File: src/rtl/ram_clear_sequencer_pkg.sv
// Shared definitions for the RAM clear sequencer and the display RAM path.
// Holds project-wide defaults and the sequencer state encoding.
package ram_clear_sequencer_pkg;

   localparam int DEF_DATA_WIDTH         = 16;
   localparam int DEF_RAM_REGISTER_COUNT = 1024;

   typedef enum logic [0:0] {
      CLEAR = 1'b0,
      IDLE  = 1'b1
   } clr_state_e;

endpackage

File: src/rtl/ram_clear_sequencer.sv
// Clears every RAM port-B word after reset or on request, holding the CPU,
// then hands port B to the display with stale read data masked.
module ram_clear_sequencer
   import ram_clear_sequencer_pkg::*;
#(
   parameter int                    DATA_WIDTH         = DEF_DATA_WIDTH,
   parameter int                    RAM_REGISTER_COUNT = DEF_RAM_REGISTER_COUNT,
   parameter logic [DATA_WIDTH-1:0] CLEAR_VALUE        = '0,
   localparam int                   ADDR_W             = $clog2(RAM_REGISTER_COUNT)
) (
   input  logic                  CLK_50,
   input  logic                  reset,
   input  logic                  clear_req,
   input  logic [ADDR_W-1:0]     vga_word_address,
   input  logic [DATA_WIDTH-1:0] ram_q_b,
   output logic [ADDR_W-1:0]     ram_address_b,
   output logic [DATA_WIDTH-1:0] ram_data_b,
   output logic                  ram_wren_b,
   output logic [DATA_WIDTH-1:0] vga_word_value,
   output logic                  cpu_hold,
   output logic                  clear_done
);

   localparam logic [ADDR_W-1:0] LAST_ADDR = ADDR_W'(RAM_REGISTER_COUNT - 1);

   clr_state_e        state_q, state_d;
   logic [ADDR_W-1:0] cnt_q, cnt_d;
   logic              read_valid_q, read_valid_d;
   logic              done_q, done_d;

   always_comb begin
      state_d      = state_q;
      cnt_d        = cnt_q;
      done_d       = 1'b0;
      read_valid_d = 1'b0;
      unique case (state_q)
         CLEAR: begin
            if (cnt_q == LAST_ADDR) begin
               cnt_d   = '0;
               state_d = IDLE;
               done_d  = 1'b1;
            end else begin
               cnt_d = cnt_q + ADDR_W'(1);
            end
         end
         IDLE: begin
            read_valid_d = !clear_req;
            if (clear_req) begin
               state_d = CLEAR;
               cnt_d   = '0;
            end
         end
      endcase
      // Reset restarts a full clear from address 0 and drops any pending done
      if (reset) begin
         state_d      = CLEAR;
         cnt_d        = '0;
         done_d       = 1'b0;
         read_valid_d = 1'b0;
      end
   end

   always_ff @(posedge CLK_50) begin
      state_q      <= state_d;
      cnt_q        <= cnt_d;
      read_valid_q <= read_valid_d;
      done_q       <= done_d;
   end

   always_comb begin
      ram_wren_b    = 1'b0;
      ram_address_b = vga_word_address;
      if (state_q == CLEAR) begin
         ram_address_b = cnt_q;
         ram_wren_b    = !reset;
      end
   end

   // Read data is only trusted when last cycle was a plain display read
   assign vga_word_value = (read_valid_q && !reset) ? ram_q_b : CLEAR_VALUE;
   assign ram_data_b     = CLEAR_VALUE;
   assign cpu_hold       = reset || (state_q == CLEAR) || done_q;
   assign clear_done     = done_q;

endmodule
File: config.mk
export PLATFORM = asap7
export DESIGN_NAME = ram_clear_sequencer
export DESIGN_NICKNAME = d
export VERILOG_FILES = /design/src/rtl/ram_clear_sequencer_pkg.sv /design/src/rtl/ram_clear_sequencer.sv
export SDC_FILE = /design/constraint.sdc
export NUM_CORES = 1
export LEC_CHECK = 0
export BUFFER_PORTS_ARGS = -buffer_cell BUFx4_ASAP7_75t_R
export CAP_MARGIN = 20
export CORE_MARGIN = 1
export CORE_UTILIZATION = 39
export CORNER = WC
export DETAILED_ROUTE_END_ITERATION = 12
export PLACE_DENSITY = 0.85
export SLEW_MARGIN = 20
export SYNTH_ARGS = -nofsm -noshare
export SYNTH_HDL_FRONTEND = slang
export SYNTH_SLANG_ARGS = --single-unit
File: constraint.sdc
# times in ps, capacitances in fF
create_clock -name CLK_50 -period 365 [get_ports CLK_50]
set_clock_uncertainty 20 [all_clocks]
set_input_delay 36.5 -clock CLK_50 [delete_from_list [all_inputs] [get_ports CLK_50]]
set_output_delay 36.5 -clock CLK_50 [all_outputs]
set_load 3 [all_outputs]
File: asap7_excerpts/config.mk
# Excerpt of asap7/config.mk
# The design's config.mk overrides what is set with ?=.
export DONT_USE_CELLS          = *x1p*_ASAP7* *xp*_ASAP7*
export DONT_USE_CELLS          += SDF* ICG*
export MIN_ROUTING_LAYER       ?= M2
export MIN_CLK_ROUTING_LAYER   ?= M4
export MAX_ROUTING_LAYER       ?= M7
File: asap7_excerpts/tech.lef
# Excerpt of asap7/lef/asap7_tech_1x_201209.lef
LAYER M1
  TYPE ROUTING ;
  DIRECTION VERTICAL ;
  PITCH 0.036 ;
  WIDTH 0.018 ;
END M1
LAYER M2
  TYPE ROUTING ;
  DIRECTION HORIZONTAL ;
  WIDTH 0.018 ;
  PITCH 0.045 0.036 ;
END M2
LAYER M3
  TYPE ROUTING ;
  DIRECTION VERTICAL ;
  PITCH 0.036 ;
  WIDTH 0.018 ;
END M3
LAYER M4
  TYPE ROUTING ;
  DIRECTION HORIZONTAL ;
  PITCH 0.048 ;
  WIDTH 0.024 ;
END M4
LAYER M5
  TYPE ROUTING ;
  DIRECTION VERTICAL ;
  PITCH 0.048 ;
  WIDTH 0.024 ;
END M5
LAYER M6
  TYPE ROUTING ;
  DIRECTION HORIZONTAL ;
  PITCH 0.064 ;
  WIDTH 0.032 ;
END M6
LAYER M7
  TYPE ROUTING ;
  DIRECTION VERTICAL ;
  PITCH 0.064 ;
  WIDTH 0.032 ;
  TYPE ROUTING ;
  DIRECTION VERTICAL ;
END M7
# Excerpt of asap7/lef/asap7sc7p5t_28_R_1x_220121a.lef
SITE asap7sc7p5t
  CLASS CORE ;
  SIZE 0.054 BY 0.270 ;
END asap7sc7p5t
File: asap7_excerpts/setRC.tcl
# Excerpt of asap7/setRC.tcl
# kohm/um and fF/um, for estimates until the routed wires are extracted.
set_layer_rc -layer M2 -resistance 4.62311E-02 -capacitance 1.84542E-01
set_layer_rc -layer M3 -resistance 3.63251E-02 -capacitance 1.53955E-01
set_layer_rc -layer M4 -resistance 2.03083E-02 -capacitance 1.89434E-01
set_layer_rc -layer M5 -resistance 1.93005E-02 -capacitance 1.71593E-01
set_layer_rc -layer M6 -resistance 1.18619E-02 -capacitance 1.76146E-01
set_layer_rc -layer M7 -resistance 1.25311E-02 -capacitance 1.47030E-01
set_wire_rc -signal -resistance 3.23151E-02 -capacitance 1.73323E-01
set_wire_rc -clock -resistance 5.13971E-02 -capacitance 1.44549E-01
File: asap7_excerpts/cells.lib
/* An excerpt, not the whole library; the values are those that the flow read. It holds, for a
   selection of cell families, the type with the most total area after synthesis of run 1. Some
   cells of the worst setup path after synthesis of run 1 are included. Some of that path's arcs
   have their delay table, in full. Further tables are examples, with their first few index points
   only. Units and nominal conditions, the same in each file, are given once. Other cells,
   attributes and tables are omitted. */
/* asap7/lib/NLDM/asap7sc7p5t_AO_RVT_SS_nldm_211120.lib.gz */
library (asap7sc7p5t_AO_RVT_SS_nldm_211120) {
  delay_model : table_lookup;
  capacitive_load_unit (1,ff);
  leakage_power_unit : "1pW";
  time_unit : "1ps";
  voltage_unit : "1V";
  nom_temperature : 100;
  nom_voltage : 0.63;
  operating_conditions (PVT_0P63V_100C) {
    process : 1;
    temperature : 100;
    voltage : 0.63;
  }
  cell (AO21x1_ASAP7_75t_R) {
    area : 0.08748;
    leakage_power () {
      value : 1595.57;
    }
    pin (Y) {
      direction : output;
      function : "(A1 * A2) + (B)";
    }
    pin (A1) {
      direction : input;
      capacitance : 0.514506;
    }
    pin (A2) {
      direction : input;
      capacitance : 0.528252;
    }
    pin (B) {
      direction : input;
      capacitance : 0.529141;
    }
  }
}
/* asap7/lib/NLDM/asap7sc7p5t_INVBUF_RVT_SS_nldm_220122.lib.gz */
library (asap7sc7p5t_INVBUF_RVT_SS_nldm_211120) {
  cell (BUFx2_ASAP7_75t_R) {
    area : 0.0729;
    leakage_power () {
      value : 1885.9;
    }
    pin (Y) {
      direction : output;
      function : "A";
    }
    pin (A) {
      direction : input;
      capacitance : 0.5065;
    }
  }
}
/* asap7/lib/NLDM/asap7sc7p5t_SEQ_RVT_SS_nldm_220123.lib */
library (asap7sc7p5t_SEQ_RVT_SS_nldm_220123) {
  power_lut_template (passive_power_template_7x1) {
    variable_1 : input_transition_time;
  }
  cell (DFFHQNx1_ASAP7_75t_R) {
    area : 0.2916;
    leakage_power () {
      value : 3148.24;
    }
    pin (QN) {
      direction : output;
      function : "IQN";
    }
    pin (CLK) {
      direction : input;
      capacitance : 0.446638;
      internal_power () {
        when : "(!D * !QN)";
        fall_power (passive_power_template_7x1) {
          index_1 ("5, 10");
          values ( \
            "0.451302, 0.449199" \
          );
        }
      }
    }
    pin (D) {
      direction : input;
      capacitance : 0.524726;
    }
    ff (IQN,IQNN) {
      clocked_on : "CLK";
      next_state : "!D";
    }
  }
}
/* asap7/lib/NLDM/asap7sc7p5t_SIMPLE_RVT_SS_nldm_211120.lib.gz */
library (asap7sc7p5t_SIMPLE_RVT_SS_nldm_211120) {
  lu_table_template (delay_template_7x7_x1) {
    variable_1 : input_net_transition;
    variable_2 : total_output_net_capacitance;
  }
  power_lut_template (power_template_7x7_x1) {
    variable_1 : input_transition_time;
    variable_2 : total_output_net_capacitance;
  }
  cell (AND2x2_ASAP7_75t_R) {
    area : 0.08748;
    leakage_power () {
      value : 2258.46;
    }
    pin (Y) {
      direction : output;
      function : "(A * B)";
      internal_power () {
        related_pin : "B";
        rise_power (power_template_7x7_x1) {
          index_1 ("5, 10, 20");
          index_2 ("1.44, 2.88, 5.76");
          values ( \
            "0.138848, 0.144898, 0.150271", \
            "0.13715, 0.142799, 0.148319", \
            "0.133599, 0.138831, 0.144043" \
          );
        }
      }
    }
    pin (A) {
      direction : input;
      capacitance : 0.447496;
    }
    pin (B) {
      direction : input;
      capacitance : 0.490388;
    }
  }
  cell (NAND2x2_ASAP7_75t_R) {
    area : 0.1458;
    pin (Y) {
      direction : output;
      function : "(!A) + (!B)";
      timing () {
        related_pin : "A";
        timing_sense : negative_unate;
        timing_type : combinational;
        cell_rise (delay_template_7x7_x1) {
          index_1 ("5, 10, 20, 40, 80, 160, 320");
          index_2 ("1.44, 2.88, 5.76, 11.52, 23.04, 46.08, 92.16");
          values ( \
            "14.9788, 19.7408, 29.1277, 47.7103, 84.7072, 158.603, 306.278", \
            "16.5753, 21.4107, 30.8339, 49.3791, 86.3602, 160.253, 307.951", \
            "20.1572, 24.9434, 34.3372, 53.0471, 89.985, 163.855, 311.448", \
            "26.9107, 32.4294, 42.0363, 60.6491, 97.5008, 171.612, 319.225", \
            "36.1558, 43.7543, 56.1302, 75.4847, 112.696, 186.399, 333.479", \
            "49.1824, 59.5327, 76.3554, 102.763, 143.117, 216.346, 364.073", \
            "67.3829, 81.1114, 104.489, 140.432, 195.75, 278.498, 424.51" \
          );
        }
      }
    }
    pin (A) {
      direction : input;
      capacitance : 1.79122;
    }
    pin (B) {
      direction : input;
      capacitance : 1.91095;
    }
  }
  cell (OR3x1_ASAP7_75t_R) {
    area : 0.08748;
    leakage_power () {
      value : 1201.74;
    }
    pin (Y) {
      direction : output;
      function : "(A) + (B) + (C)";
    }
    pin (A) {
      direction : input;
      capacitance : 0.549179;
    }
    pin (B) {
      direction : input;
      capacitance : 0.510903;
    }
    pin (C) {
      direction : input;
      capacitance : 0.511424;
    }
  }
  cell (OR4x1_ASAP7_75t_R) {
    area : 0.10206;
    pin (Y) {
      direction : output;
      function : "(A) + (B) + (C) + (D)";
      timing () {
        related_pin : "C";
        timing_sense : positive_unate;
        timing_type : combinational;
        cell_fall (delay_template_7x7_x1) {
          index_1 ("5, 10, 20, 40, 80, 160, 320");
          index_2 ("0.72, 1.44, 2.88, 5.76, 11.52, 23.04, 46.08");
          values ( \
            "55.8305, 62.1563, 72.2673, 88.9718, 118.536, 174.891, 286.385", \
            "56.8317, 63.1459, 73.2411, 89.9646, 119.531, 175.885, 287.384", \
            "58.7006, 65.0076, 75.1061, 91.827, 121.428, 177.756, 289.253", \
            "62.1578, 68.4598, 78.5703, 95.2756, 124.853, 181.19, 292.716", \
            "68.5641, 74.97, 85.1382, 101.969, 131.607, 187.915, 299.43", \
            "77.4539, 84.1589, 94.863, 112.248, 142.525, 199.155, 310.546", \
            "92.0786, 99.2649, 110.555, 128.498, 159.276, 216.44, 328.729" \
          );
        }
      }
    }
    pin (A) {
      direction : input;
      capacitance : 0.553988;
    }
    pin (B) {
      direction : input;
      capacitance : 0.50988;
    }
    pin (C) {
      direction : input;
      capacitance : 0.505853;
    }
    pin (D) {
      direction : input;
      capacitance : 0.524946;
    }
  }
}
# Use of the excerpt's cells after synthesis of run 1
[synth_cell_usage] lib_cell="DFFHQNx1" count=13 total_area_um2=3.791
[synth_cell_usage] lib_cell="AND2x2" count=25 total_area_um2=2.187
[synth_cell_usage] lib_cell="BUFx2" count=22 total_area_um2=1.604
[synth_cell_usage] lib_cell="AO21x1" count=10 total_area_um2=0.875
[synth_cell_usage] lib_cell="OR3x1" count=9 total_area_um2=0.787
[synth_cell_usage] lib_cell="OR4x1" count=4 total_area_um2=0.408
[synth_cell_usage] lib_cell="NAND2x2" count=1 total_area_um2=0.146
[synth_cell_usage] lib_cell="other types (19)" count=51 total_area_um2=4.578
[synth_cell_usage] lib_cell="all cells" count=135 total_area_um2=14.376

# Worst setup path after synthesis of run 1, arc by arc
# No wires, ideal clock.
[synth_launch] kind="register -> register" launch_clk_at_ps=0.0
[synth_arcs] lib_cell="DFFHQNx1" pins="CLK to QN" edges="rise to fall" input_slew_ps=0.0 load_fF=1.12 cell_delay_ps=71.7
[synth_arcs] lib_cell="BUFx6f" pins="A to Y" edges="fall to fall" input_slew_ps=35.8 load_fF=4.96 cell_delay_ps=36.7
[synth_arcs] lib_cell="OR4x1" pins="C to Y" edges="fall to fall" input_slew_ps=16.2 load_fF=1.44 cell_delay_ps=64.3
[synth_arcs] lib_cell="OR2x2" pins="B to Y" edges="fall to fall" input_slew_ps=30.8 load_fF=1.47 cell_delay_ps=42.3
[synth_arcs] lib_cell="OR5x2" pins="E to Y" edges="fall to fall" input_slew_ps=17.9 load_fF=2.84 cell_delay_ps=97.3
[synth_arcs] lib_cell="NAND2x2" pins="A to Y" edges="fall to rise" input_slew_ps=41.1 load_fF=0.52 cell_delay_ps=23.6
[synth_capture] arrival_time_ps=335.9 required_time_ps=315.0 path_slack_ps=-20.9

==> impl_metrics.xml, run 1 <==
<?xml version="1.0" encoding="UTF-8"?>
<metrics>
  <group name="yosys">
    <metric name="synthTopCellsByArea" unit="">DFFHQNx1_ASAP7_75t_R (26%), AND2x2_ASAP7_75t_R (15%), BUFx2_ASAP7_75t_R (11%), AO21x1_ASAP7_75t_R (6.1%), OR3x1_ASAP7_75t_R (5.5%)</metric>
    <metric name="ys_seq_area_frac" unit="">0.2637</metric>
    <metric name="post_synth.cell_area_avg" unit="sq um">0.1065</metric>
    <metric name="postSynth.topFlopCell" unit="">DFFHQNx1_ASAP7_75t_R</metric>
    <metric name="post_syn_area" unit="sq um">14.38</metric>
    <metric name="dominant_cell_by_count_in_the_synthesized_netlist" unit="">AND2x2_ASAP7_75t_R</metric>
    <metric name="synth.yosys.warnings" unit="">1</metric>
    <metric name="synthArstFlopShare" unit="">0</metric>
    <metric name="synth_common_cells" unit="">AND2x2_ASAP7_75t_R (25), BUFx2_ASAP7_75t_R (22), DFFHQNx1_ASAP7_75t_R (13), INVx1_ASAP7_75t_R (12), AO21x1_ASAP7_75t_R (10)</metric>
    <metric name="post_synth_num_cell_types" unit="">26</metric>
    <metric name="leading_area_contributor_after_synthesis" unit="">DFFHQNx1_ASAP7_75t_R</metric>
    <metric name="post-synth-top-area-fraction" unit="">0.2637</metric>
    <metric name="ys_ff_latch" unit="">13</metric>
    <metric name="synth_cells" unit="">135</metric>
  </group>
  <group name="critical_path">
    <metric name="crit_path_start" unit="">state_q</metric>
    <metric name="regToRegStartpoint" unit="">state_q</metric>
    <metric name="critPathMostFrequentCell" unit="">BUFx6f_ASAP7_75t_R</metric>
    <metric name="timing.setup.critical_path_class" unit="">register to primary output</metric>
    <metric name="crit_family" unit="">buffers and inverters</metric>
    <metric name="critical_path.startpoint_type" unit="">register</metric>
    <metric name="required_time_of_the_critical_path" unit="ps">309</metric>
    <metric name="crit-reg2reg-capture" unit="">cnt_q[7]</metric>
    <metric name="worst_path_largest_cell_delay" unit="ps">101</metric>
    <metric name="critPathArrivalTime" unit="ps">308</metric>
    <metric name="setup.reg_to_reg.worst_slack" unit="ps">8</metric>
    <metric name="timing.critical_path.slowest_stage_cell" unit="">DFFHQNx1_ASAP7_75t_R</metric>
    <metric name="timing.critical_path.to" unit="">ram_address_b[7]</metric>
    <metric name="ordered_cell_list_for_the_critical_path" unit="">INVx2 -&gt; BUFx6f -&gt; AO21x1 -&gt; BUFx6f</metric>
    <metric name="cp_num_buf_inv" unit="">3</metric>
    <metric name="critical_path.max_fanout" unit="">6</metric>
    <metric name="crit_cells" unit="">4</metric>
    <metric name="rr_worst_depth" unit="">6</metric>
    <metric name="timing.critical_path.to_type" unit="">primary output</metric>
  </group>
  <group name="placed_design">
    <metric name="routabilityCongestion" unit="">0.5015</metric>
    <metric name="detailed_place_hpwl" unit="um">283.6</metric>
    <metric name="pre_cts_ws" unit="ps">12.19</metric>
    <metric name="numPlacedInstances" unit="">238</metric>
    <metric name="portBuffers" unit="">57</metric>
  </group>
  <group name="finish">
    <metric name="layoutNonFillerInstCount" unit="">253</metric>
    <metric name="synthToLayoutAreaGrowth" unit="%">61.86</metric>
    <metric name="antenna_cells" unit="">0</metric>
    <metric name="fill_cells" unit="">200</metric>
    <metric name="nets" unit="">239</metric>
    <metric name="final_layout_size_suffix_gt1_frac" unit="">0.6029</metric>
  </group>
  <group name="power_and_ir_drop">
    <metric name="ir_drop" unit="mV">1.300</metric>
    <metric name="power_density" unit="nW/um^2">3163</metric>
    <metric name="total_leakage_power" unit="uW">0.4348</metric>
  </group>
  <group name="clock_tree">
    <metric name="clock_tree.buffer_depth" unit="">2</metric>
    <metric name="root_buffer" unit="">BUFx2_ASAP7_75t_R</metric>
    <metric name="cts_tree" unit="">built</metric>
    <metric name="clock_latency" unit="ps">60</metric>
    <metric name="cts-buffers-inserted" unit="">3</metric>
    <metric name="clk_pin_slew_worst_paths" unit="ps">37</metric>
    <metric name="clock_sinks" unit="">13</metric>
    <metric name="h-tree-depth" unit="">1</metric>
  </group>
  <group name="routing">
    <metric name="drt_pre_antenna_iters" unit="">2</metric>
    <metric name="drcViolationCount" unit="">0</metric>
    <metric name="wl_m3" unit="um">145</metric>
    <metric name="postRouteAntennaNets" unit="">0</metric>
    <metric name="wl_m2" unit="um">144</metric>
    <metric name="wl_m4" unit="um">43</metric>
    <metric name="vias_per_cell" unit="">5.391</metric>
    <metric name="dr_total_vias" unit="">1364</metric>
    <metric name="dr.first_iter.drc_count" unit="">7</metric>
    <metric name="postRouteWirelength" unit="um">355</metric>
    <metric name="wire_per_inst" unit="um">1.403</metric>
  </group>
  <group name="die">
    <metric name="die_w" unit="um">8.071</metric>
    <metric name="die_height" unit="um">8.071</metric>
    <metric name="std_cell_rows" unit="">22</metric>
    <metric name="core_area" unit="sq um">35.60</metric>
    <metric name="start_util" unit="">0.4038</metric>
    <metric name="die_area" unit="sq um">65.14</metric>
    <metric name="boundaryPins" unit="">74</metric>
  </group>
  <group name="flow_run">
    <metric name="drv.max_cap_violation_count" unit="">0</metric>
  </group>
  <group name="timing">
    <metric name="maxClockFrequency" unit="MHz">2743</metric>
    <metric name="setup_slack" unit="ps">0.4931</metric>
    <metric name="worstMarginPinSlew" unit="ps">82.57</metric>
    <metric name="timing.slew.headroom" unit="">0.7420</metric>
    <metric name="timing.final.max_slew_violations" unit="">0</metric>
    <metric name="count_of_final_setup_violators" unit="">0</metric>
    <metric name="period_needed" unit="ps">364.5</metric>
    <metric name="post-route-period-util" unit="">0.9986</metric>
    <metric name="tns" unit="ps">0</metric>
    <metric name="report.final.hold_viol_count" unit="">0</metric>
    <metric name="rsz0062_at_grt" unit="">true</metric>
  </group>
  <group name="grt">
    <metric name="globalRoute.totalOverflow" unit="">0</metric>
    <metric name="grt_max_degree" unit="">17</metric>
    <metric name="grt_pass1_wl" unit="um">549</metric>
    <metric name="groute.usage.overall" unit="">0.06431</metric>
    <metric name="grt_pass1_vias" unit="">1268</metric>
  </group>
  <group name="outcome">
    <metric name="outcome" unit="">complete, no violations</metric>
  </group>
  <group name="min_path">
    <metric name="timing.hold.worst.class" unit="">input pin to register</metric>
  </group>
</metrics>
## worst min path at each step
stage,startpoint,slack [ps],endpoint,cells past startpoint
5_1_grt,clear_req,12,cnt_q[3],3
2_1_floorplan,clear_req,34,cnt_q[3],2
3_5_place_dp,reset,61,cnt_q[3],2
3_3_place_gp,reset,61,cnt_q[3],2
6_report,clear_req,13,cnt_q[3],3
4_1_cts,clear_req,14,cnt_q[3],3
## flip-flops by register name, summed over array words and instances, names as in the netlist
register,flops
clear_done,1
cnt_q,10
state_q,1
read_valid_q,1
## cell usage in the layout, fill, tap and decap left out, types with 2 or more instances in the layout
cell type / Yosys / layout
BUFx4_ASAP7_75t_R: 0 / 47
AND2x2_ASAP7_75t_R: 25 / 25
BUFx2_ASAP7_75t_R: 22 / 17
TIELOx1_ASAP7_75t_R: 1 / 16
DFFHQNx1_ASAP7_75t_R: 13 / 13
BUFx6f_ASAP7_75t_R: 1 / 13
INVx1_ASAP7_75t_R: 12 / 11
AO21x1_ASAP7_75t_R: 10 / 10
OR3x1_ASAP7_75t_R: 9 / 9
NOR2x1_ASAP7_75t_R: 8 / 6
NAND2x2_ASAP7_75t_R: 1 / 4
OR4x1_ASAP7_75t_R: 4 / 4
BUFx3_ASAP7_75t_R: 0 / 4
OAI21x1_ASAP7_75t_R: 3 / 3
NAND2x1_ASAP7_75t_R: 6 / 3
OA21x2_ASAP7_75t_R: 3 / 3
AND3x1_ASAP7_75t_R: 3 / 3
INVx2_ASAP7_75t_R: 1 / 2
NOR2x2_ASAP7_75t_R: 0 / 2
OR5x2_ASAP7_75t_R: 2 / 2
XNOR2x2_ASAP7_75t_R: 2 / 2
AND4x1_ASAP7_75t_R: 2 / 2
## where the power goes
part	switching, uW	total [uW]	leakage (uW)	internal, uW
logic	8.80	20.4	0.398	11.2
registers	0.485	34.4	0.0334	33.9
clock network	10.1	18.8	0.00377	8.64
total	19.4	73.6	0.435	53.8
## worst reg2reg max path: stages, from the launching register on
cell and delay (ps):
DFFHQNx1_ASAP7_75t_R 100, INVx2_ASAP7_75t_R 38, BUFx6f_ASAP7_75t_R 38, BUFx3_ASAP7_75t_R 30, OR4x1_ASAP7_75t_R 62, XNOR2x1_ASAP7_75t_R 35
AND2x2_ASAP7_75t_R 31
## per-stage QoR
step	cell area, sq um	hold slack, ps	util	power (uW)
2_1_floorplan	15.03	34.41	-	47.76
3_3_place_gp	21.14	61.20	0.5938	54.08
3_5_place_dp	21.14	61.43	0.5938	54.19
4_1_cts	22.22	13.52	0.6241	72.57
5_1_grt	23.27	11.97	0.6536	75.30
6_report	23.27	13.43	0.6536	73.61
## area by class of cell
class | instances | area [sq um] | area share
Inverter | 13 | 0.5978 | 0.02569
Timing Repair Buffer | 78 | 8.106 | 0.3484
Sequential cell | 13 | 3.791 | 0.1629
Tap cell | 44 | 1.283 | 0.05514
Tie cell | 16 | 0.6998 | 0.03008
Multi-Input combinational cell | 85 | 8.500 | 0.3653
Clock buffer | 4 | 0.2916 | 0.01253
## routing by layer
metal  vias up  global-route usage  part of all wire
M5           0             0.02710             0.059
M4          33             0.02517              0.12
M2         670              0.1501              0.41
M3         106              0.1141              0.41
M1         555                   -                 -
M7           -                   0                 0
M6           0                   0                 0
## cells by family after synthesis
group	count (synthesis)	synth area share
other	1	0.003043
xor gates and xnor gates	3	0.03448
and+or+nand+nor	62	0.3955
AOI/OAI and AO/OA	20	0.1410
buffers and inverters	36	0.1623
DFF	13	0.2637
## repair_timing
item / in CTS / in global routing
hold buffers: 1 / 0
setup buffers: 5 / 4
cloned: 0 / 1
pin swaps: 0 / 11
resized for setup: 14 / 25
endpoints found under the setup margin: 28 / 9
endpoints found under the hold margin: 3 / 0
Note: power is estimated with default switching activity, not from simulation.
==> run 2, diff against run 1 <==
- PLACE_DENSITY: 0.85 -> 0.77
- SLEW_MARGIN: 20 -> 30
==> run 2 against run 1 <==
Net effect: sequential share of layout area is 0.21 points lower; cell count increased by 1.2%; clock power hardly changed; hold slack improved by 3.7 ps; first-iteration DRC count grew to 3.9 times the previous value; setup slack got worse by 5.5 ps; register-to-register slack worse by 13 ps; the flow now finishes with violations (setup timing); sequential power about the same; non-clock buffer count grew 3; critical path type is now register to register; combinational power barely moved; fmax is 1.5% lower.
==> impl_metrics.xml, run 2 (synthesis gave the netlist of run 1 again) <==
<?xml version="1.0" encoding="UTF-8"?>
<metrics>
  <group name="outcome">
    <metric name="outcome" unit="">finished with violations</metric>
    <metric name="violations" unit="">setup timing</metric>
  </group>
  <group name="routing">
    <metric name="postRouteAntennaNets" unit="">0</metric>
    <metric name="wire_per_inst" unit="um">1.602</metric>
    <metric name="dr.first_iter.drc_count" unit="">27</metric>
    <metric name="drt_pre_antenna_iters" unit="">2</metric>
    <metric name="wl_m2" unit="um">138</metric>
    <metric name="wl_m4" unit="um">41</metric>
    <metric name="drcViolationCount" unit="">0</metric>
    <metric name="dr_total_vias" unit="">1458</metric>
    <metric name="postRouteWirelength" unit="um">410</metric>
    <metric name="maxUsedRoutingLayer" unit="">M5</metric>
    <metric name="vias_per_cell" unit="">5.695</metric>
    <metric name="wl_m3" unit="um">202</metric>
  </group>
  <group name="finish">
    <metric name="antenna_cells" unit="">0</metric>
    <metric name="largest_register_ffs" unit="">10</metric>
    <metric name="final_layout_size_suffix_gt1_frac" unit="">0.6132</metric>
    <metric name="nets" unit="">242</metric>
    <metric name="largest-register" unit="">cnt_q</metric>
    <metric name="commonest_cells_after_routing_fill_and_taps_aside" unit="">BUFx4_ASAP7_75t_R (47), AND2x2_ASAP7_75t_R (24), BUFx2_ASAP7_75t_R (20)</metric>
    <metric name="layout.cells.most_common" unit="">BUFx4_ASAP7_75t_R</metric>
    <metric name="fill_cells" unit="">198</metric>
    <metric name="final_area" unit="sq um">23.58</metric>
    <metric name="final_core_utilization" unit="">0.6622</metric>
    <metric name="synthToLayoutAreaGrowth" unit="%">63.99</metric>
  </group>
  <group name="placed_design">
    <metric name="post_place_instance_area" unit="sq um">21.13</metric>
    <metric name="routabilityCongestion" unit="">0.5127</metric>
    <metric name="detailed_place_hpwl" unit="um">317.3</metric>
    <metric name="portBuffers" unit="">57</metric>
  </group>
  <group name="critical_path">
    <metric name="critical_path.max_fanout" unit="">12</metric>
    <metric name="cp_num_buf_inv" unit="">3</metric>
    <metric name="required_time_of_the_critical_path" unit="ps">405</metric>
    <metric name="ordered_cell_list_for_the_critical_path" unit="">BUFx6f -&gt; BUFx3 -&gt; BUFx2 -&gt; OA21x2 -&gt; OA211x2 -&gt; OR3x1</metric>
    <metric name="setup.reg_to_reg.worst_slack" unit="ps">-5</metric>
    <metric name="timing.critical_path.to_type" unit="">register</metric>
    <metric name="crit-reg2reg-capture" unit="">cnt_q[9]</metric>
    <metric name="timing.critical_path.slowest_stage_cell" unit="">DFFHQNx1_ASAP7_75t_R</metric>
    <metric name="timing.setup.critical_path_class" unit="">register to register</metric>
    <metric name="critPathArrivalTime" unit="ps">410</metric>
    <metric name="regToRegStartpoint" unit="">state_q</metric>
    <metric name="rr_worst_depth" unit="">6</metric>
    <metric name="worst_path_largest_cell_delay" unit="ps">101</metric>
    <metric name="crit_family" unit="">buffers and inverters</metric>
    <metric name="critical_path.startpoint_type" unit="">register</metric>
  </group>
  <group name="die">
    <metric name="start_util" unit="">0.4038</metric>
    <metric name="std_cell_rows" unit="">22</metric>
    <metric name="die_height" unit="um">8.071</metric>
    <metric name="die_w" unit="um">8.071</metric>
    <metric name="die_area" unit="sq um">65.14</metric>
    <metric name="core_area" unit="sq um">35.60</metric>
    <metric name="boundaryPins" unit="">74</metric>
  </group>
  <group name="clock_tree">
    <metric name="clock_latency" unit="ps">60</metric>
    <metric name="cts_tree" unit="">built</metric>
    <metric name="cts-buffers-inserted" unit="">3</metric>
    <metric name="clock_sinks" unit="">13</metric>
    <metric name="h-tree-depth" unit="">1</metric>
    <metric name="root_buffer" unit="">BUFx2_ASAP7_75t_R</metric>
    <metric name="clock_tree.buffer_depth" unit="">2</metric>
    <metric name="clk_pin_slew_worst_paths" unit="ps">34</metric>
  </group>
  <group name="timing">
    <metric name="timing.final.max_slew_violations" unit="">0</metric>
    <metric name="maxClockFrequency" unit="MHz">2703</metric>
    <metric name="worstMarginPinSlew" unit="ps">84.09</metric>
    <metric name="setup_slack" unit="ps">-5.004</metric>
    <metric name="post-route-period-util" unit="">1.014</metric>
    <metric name="report.final.hold_viol_count" unit="">0</metric>
    <metric name="period_needed" unit="ps">370.0</metric>
    <metric name="count_of_final_setup_violators" unit="">2</metric>
    <metric name="timing.slew.headroom" unit="">0.7372</metric>
    <metric name="rsz0062_at_grt" unit="">true</metric>
  </group>
  <group name="grt">
    <metric name="groute.usage.overall" unit="">0.07588</metric>
    <metric name="grt_pass1_vias" unit="">1391</metric>
    <metric name="grt_max_degree" unit="">17</metric>
    <metric name="globalRoute.totalOverflow" unit="">0</metric>
    <metric name="grt_pass1_wl" unit="um">631</metric>
  </group>
  <group name="min_path">
    <metric name="timing.hold.worst.class" unit="">input pin to register</metric>
    <metric name="timing.hold.worst_endpoint" unit="">cnt_q[3]</metric>
    <metric name="holdPathStages" unit="">3</metric>
    <metric name="hold_path.startpoint" unit="">clear_req</metric>
  </group>
  <group name="power_and_ir_drop">
    <metric name="total_leakage_power" unit="uW">0.4441</metric>
    <metric name="ir_drop" unit="mV">1.166</metric>
    <metric name="switching_share" unit="">0.2647</metric>
    <metric name="pwr-share-seq" unit="">0.470</metric>
    <metric name="clock_power_share" unit="">0.253</metric>
    <metric name="power_density" unit="nW/um^2">3115</metric>
    <metric name="internal_power" unit="uW">53.55</metric>
    <metric name="net_switching_power" unit="uW">19.44</metric>
    <metric name="comb_power_share" unit="">0.277</metric>
  </group>
  <group name="flow_run">
    <metric name="drv.max_cap_violation_count" unit="">0</metric>
  </group>
</metrics>
run 2: power groups by stage:
stage	Combinational [uW]	Clock, uW	Sequential [uW]
4_1_cts	19.6	18.7	34.5
6_report	20.4	18.6	34.5
3_5_place_dp	18.6	0	35.7
5_1_grt	21.1	19.8	34.5
3_3_place_gp	18.4	0	35.7
2_1_floorplan	11.7	0	36.1
run 2: repair_timing:
| action | 4_1_cts | 5_1_grt |
|---|---|---|
| resized for setup | 24 | 19 |
| endpoints found under the hold margin | 3 | 0 |
| pin swaps | 0 | 2 |
| endpoints found under the setup margin | 28 | 12 |
| hold buffers | 1 | 0 |
| setup buffers | 7 | 5 |
| cloned | 1 | 0 |
run 2: stage by stage:
step / hold WS [ps] / setup TNS [ps] / cells / power [uW] / setup WS [ps]
after floorplan: 34.41 / -2.389 / 150 / 47.76 / -2.389
after global placement: 61.61 / 0 / 238 / 54.14 / 18.46
after detailed placement: 63.03 / 0 / 238 / 54.34 / 12.83
after CTS: 14.49 / -11.22 / 251 / 72.74 / -5.947
after global routing: 14.50 / -73.89 / 256 / 75.44 / -8.174
final: 17.14 / -5.083 / 256 / 73.43 / -5.004
run 2: worst max-delay path by stage:
stage	start	slack (ps)	to	depth (start not counted)
2_1_floorplan	cnt_q[0]	-2	state_q	5
3_3_place_gp	cnt_q[3]	18	state_q	4
3_5_place_dp	cnt_q[3]	13	cnt_q[7]	4
4_1_cts	state_q	-6	ram_address_b[7]	4
5_1_grt	state_q	-8	ram_address_b[5]	5
6_report	state_q	-5	cnt_q[9]	6
run 2: tightest hold or removal path, cell delays in order:
cell and delay [ps]:
BUFx4_ASAP7_75t_R 36, OR3x1_ASAP7_75t_R 30, AOI21x1_ASAP7_75t_R 16
run 2: final cells by class:
type / count / area (sq um) / share of cell area
Multi-Input combinational cell: 85 / 8.558 / 0.3630
Timing Repair Buffer: 81 / 8.325 / 0.3531
Sequential cell: 13 / 3.791 / 0.1608
Tap cell: 44 / 1.283 / 0.05442
Tie cell: 16 / 0.6998 / 0.02968
Inverter: 13 / 0.6269 / 0.02659
Clock buffer: 4 / 0.2916 / 0.01237
run 2: routing by layer:
metal / vias to the layer above / track usage
M1: 561 / -
M2: 741 / 0.1395
M3: 111 / 0.1593
M4: 45 / 0.03084
M5: 0 / 0.04098
M6: 0 / 0
M7: - / 0
==> run 3, diff against run 2 <==
- REMOVE_ABC_BUFFERS: unset -> 1
==> run 3 against run 2 <==
Net effect: the flow still finishes with violations (setup timing); first-iteration DRC count decreased by 78%; largest cell class unchanged; power rose by 1.5%; wire length fell by 8.0%; fmax decreased by 0.77%; die area unchanged; non-clock buffer count unchanged; flip-flop and latch count unchanged; largest power group unchanged; setup slack worse by 2.9 ps; sequential power is essentially flat; sequential share of layout area grew 0.11 points; clock power about the same.
==> impl_metrics.xml, run 3 (synthesis gave the netlist of run 1 again) <==
<?xml version="1.0" encoding="UTF-8"?>
<metrics>
  <group name="power_and_ir_drop">
    <metric name="pwr-share-seq" unit="">0.461</metric>
    <metric name="power_density" unit="nW/um^2">3184</metric>
    <metric name="total_leakage_power" unit="uW">0.4295</metric>
    <metric name="internal_power" unit="uW">54.36</metric>
    <metric name="switching_share" unit="">0.2651</metric>
    <metric name="clock_power_share" unit="">0.252</metric>
    <metric name="ir_drop" unit="mV">1.111</metric>
    <metric name="comb_power_share" unit="">0.287</metric>
    <metric name="net_switching_power" unit="uW">19.77</metric>
  </group>
  <group name="finish">
    <metric name="layout.cells.most_common" unit="">BUFx4_ASAP7_75t_R</metric>
    <metric name="final_area" unit="sq um">23.42</metric>
    <metric name="largest-register" unit="">cnt_q</metric>
    <metric name="layoutNonFillerInstCount" unit="">256</metric>
    <metric name="largest_register_ffs" unit="">10</metric>
    <metric name="nets" unit="">242</metric>
    <metric name="commonest_cells_after_routing_fill_and_taps_aside" unit="">BUFx4_ASAP7_75t_R (51), AND2x2_ASAP7_75t_R (22), BUFx2_ASAP7_75t_R (18)</metric>
    <metric name="fill_cells" unit="">199</metric>
    <metric name="final_layout_size_suffix_gt1_frac" unit="">0.6085</metric>
    <metric name="antenna_cells" unit="">0</metric>
    <metric name="synthToLayoutAreaGrowth" unit="%">62.88</metric>
  </group>
  <group name="timing">
    <metric name="rsz0062_at_grt" unit="">true</metric>
    <metric name="maxClockFrequency" unit="MHz">2682</metric>
    <metric name="report.final.hold_viol_count" unit="">0</metric>
    <metric name="count_of_final_setup_violators" unit="">7</metric>
    <metric name="period_needed" unit="ps">372.9</metric>
    <metric name="worstMarginPinSlew" unit="ps">76.19</metric>
    <metric name="timing.slew.headroom" unit="">0.7619</metric>
    <metric name="timing.final.max_slew_violations" unit="">0</metric>
    <metric name="post-route-period-util" unit="">1.022</metric>
    <metric name="setup_slack" unit="ps">-7.878</metric>
  </group>
  <group name="die">
    <metric name="die_height" unit="um">8.071</metric>
    <metric name="die_area" unit="sq um">65.14</metric>
    <metric name="start_util" unit="">0.4038</metric>
    <metric name="core_area" unit="sq um">35.60</metric>
    <metric name="die_w" unit="um">8.071</metric>
    <metric name="boundaryPins" unit="">74</metric>
    <metric name="std_cell_rows" unit="">22</metric>
  </group>
  <group name="critical_path">
    <metric name="crit_cells" unit="">5</metric>
    <metric name="crit_family" unit="">simple AND/OR/NAND/NOR gates</metric>
    <metric name="required_time_of_the_critical_path" unit="ps">388</metric>
    <metric name="cp_num_buf_inv" unit="">1</metric>
    <metric name="worst_path_largest_cell_delay" unit="ps">89</metric>
    <metric name="rr_worst_depth" unit="">5</metric>
    <metric name="crit-reg2reg-capture" unit="">cnt_q[7]</metric>
    <metric name="ordered_cell_list_for_the_critical_path" unit="">BUFx3 -&gt; OR5x2 -&gt; OR4x1 -&gt; XNOR2x1 -&gt; AND2x2</metric>
    <metric name="setup.reg_to_reg.worst_slack" unit="ps">-8</metric>
    <metric name="critical_path.startpoint_type" unit="">register</metric>
    <metric name="critPathArrivalTime" unit="ps">395</metric>
    <metric name="timing.setup.critical_path_class" unit="">register to register</metric>
    <metric name="timing.critical_path.slowest_stage_cell" unit="">DFFHQNx1_ASAP7_75t_R</metric>
    <metric name="regToRegStartpoint" unit="">cnt_q[0]</metric>
    <metric name="timing.critical_path.to_type" unit="">register</metric>
    <metric name="critical_path.max_fanout" unit="">4</metric>
  </group>
  <group name="clock_tree">
    <metric name="cts-buffers-inserted" unit="">3</metric>
    <metric name="h-tree-depth" unit="">1</metric>
    <metric name="cts_tree" unit="">built</metric>
    <metric name="clock_latency" unit="ps">60</metric>
    <metric name="clock_tree.buffer_depth" unit="">2</metric>
    <metric name="clk_pin_slew_worst_paths" unit="ps">36</metric>
    <metric name="clock_sinks" unit="">13</metric>
    <metric name="root_buffer" unit="">BUFx2_ASAP7_75t_R</metric>
  </group>
  <group name="grt">
    <metric name="globalRoute.totalOverflow" unit="">0</metric>
    <metric name="grt_pass1_wl" unit="um">617</metric>
    <metric name="grt_max_degree" unit="">17</metric>
    <metric name="groute.usage.overall" unit="">0.07269</metric>
    <metric name="grt_pass1_vias" unit="">1317</metric>
  </group>
  <group name="routing">
    <metric name="drcViolationCount" unit="">0</metric>
    <metric name="wire_per_inst" unit="um">1.473</metric>
    <metric name="drt_pre_antenna_iters" unit="">2</metric>
    <metric name="postRouteWirelength" unit="um">377</metric>
    <metric name="vias_per_cell" unit="">5.191</metric>
    <metric name="postRouteAntennaNets" unit="">0</metric>
    <metric name="dr_total_vias" unit="">1329</metric>
    <metric name="dr.first_iter.drc_count" unit="">6</metric>
  </group>
  <group name="placed_design">
    <metric name="portBuffers" unit="">57</metric>
    <metric name="post_place_instance_area" unit="sq um">21.40</metric>
    <metric name="numPlacedInstances" unit="">242</metric>
    <metric name="detailed_place_hpwl" unit="um">321.3</metric>
    <metric name="routabilityCongestion" unit="">0.5189</metric>
  </group>
  <group name="outcome">
    <metric name="violations" unit="">setup timing</metric>
    <metric name="outcome" unit="">finished with violations</metric>
  </group>
  <group name="flow_run">
    <metric name="drv.max_cap_violation_count" unit="">0</metric>
  </group>
  <group name="min_path">
    <metric name="hold_path.startpoint" unit="">clear_req</metric>
    <metric name="timing.hold.worst.class" unit="">input pin to register</metric>
    <metric name="holdPathStages" unit="">3</metric>
    <metric name="timing.hold.worst_endpoint" unit="">cnt_q[3]</metric>
  </group>
</metrics>
==> run 3: cell types whose count changed in the layout (fill, tap and decap cells not counted) <==
cell / delta
NOR2x1_ASAP7_75t_R: +1
INVx2_ASAP7_75t_R: +1
AND2x2_ASAP7_75t_R: -2
BUFx3_ASAP7_75t_R: +3
BUFx6f_ASAP7_75t_R: -5
NOR2x2_ASAP7_75t_R: -1
BUFx4_ASAP7_75t_R: +4
AND2x4_ASAP7_75t_R: +2
BUFx2_ASAP7_75t_R: -2
INVx3_ASAP7_75t_R: -1
==> run 3: final cells by class <==
class / count / area (sq um) / area share
multi-input combinational: 85 / 8.617 / 0.3680
inverter: 13 / 0.6124 / 0.02615
clock buffer: 4 / 0.2916 / 0.01245
tap: 44 / 1.283 / 0.05479
tie: 16 / 0.6998 / 0.02989
sequential: 13 / 3.791 / 0.1619
timing repair buffer: 81 / 8.121 / 0.3468
==> run 3: layer usage <==
metal / up-vias / track usage / routed length, um
M6: 0 / 0 / 0
M7: - / 0 / 0
M3: 100 / 0.1428 / 164
M5: 0 / 0.01454 / 11
M4: 19 / 0.03461 / 51
M1: 561 / - / -
M2: 649 / 0.1617 / 150
==> run 3: worst register-to-register path: stages (launching register included) <==
cell and delay [ps]:
DFFHQNx1_ASAP7_75t_R 89, BUFx3_ASAP7_75t_R 37, OR5x2_ASAP7_75t_R 89, OR4x1_ASAP7_75t_R 68, XNOR2x1_ASAP7_75t_R 21, AND2x2_ASAP7_75t_R 31
==> run 3: timing repair <==
| item | in CTS | in global routing |
|---|---|---|
| hold buffers | 1 | 0 |
| pin swaps | 3 | 4 |
| setup buffers | 6 | 3 |
| hold endpoints to repair | 3 | 0 |
| gates resized for setup | 20 | 14 |
| setup endpoints to repair | 28 | 13 |
==> run 3: worst max path at each step <==
stage               slack (ps)          endpoint      from
CTS                        -10  ram_address_b[5]   state_q
finish                      -8          cnt_q[7]  cnt_q[0]
detailed placement           3           state_q  cnt_q[3]
global route               -16          cnt_q[7]  cnt_q[0]
global placement             9           state_q  cnt_q[3]
floorplan                  -95          cnt_q[7]   state_q
==> run 3: metrics by stage <==
stage	total power, uW	hold WS (ps)	setup TNS [ps]	worst slack [ps]	util
after floorplan	44.47	7.822	-1078	-94.96	-
after global placement	54.20	61.97	0	9.435	0.6011
after detailed placement	54.38	61.27	0	2.538	0.6011
after CTS	73.58	12.64	-69.05	-10.26	0.6400
after global routing	76.27	12.95	-96.70	-16.21	0.6577
final	74.55	11.89	-30.60	-7.878	0.6577
==> run 3: power by group through the flow <==
stage / clock, uW / sequential (uW) / combinational (uW)
after floorplan: 0 / 36.4 / 8.11
after global placement: 0 / 35.7 / 18.5
after detailed placement: 0 / 35.7 / 18.6
after CTS: 18.7 / 34.4 / 20.5
after global routing: 19.6 / 34.4 / 22.3
final: 18.8 / 34.4 / 21.4
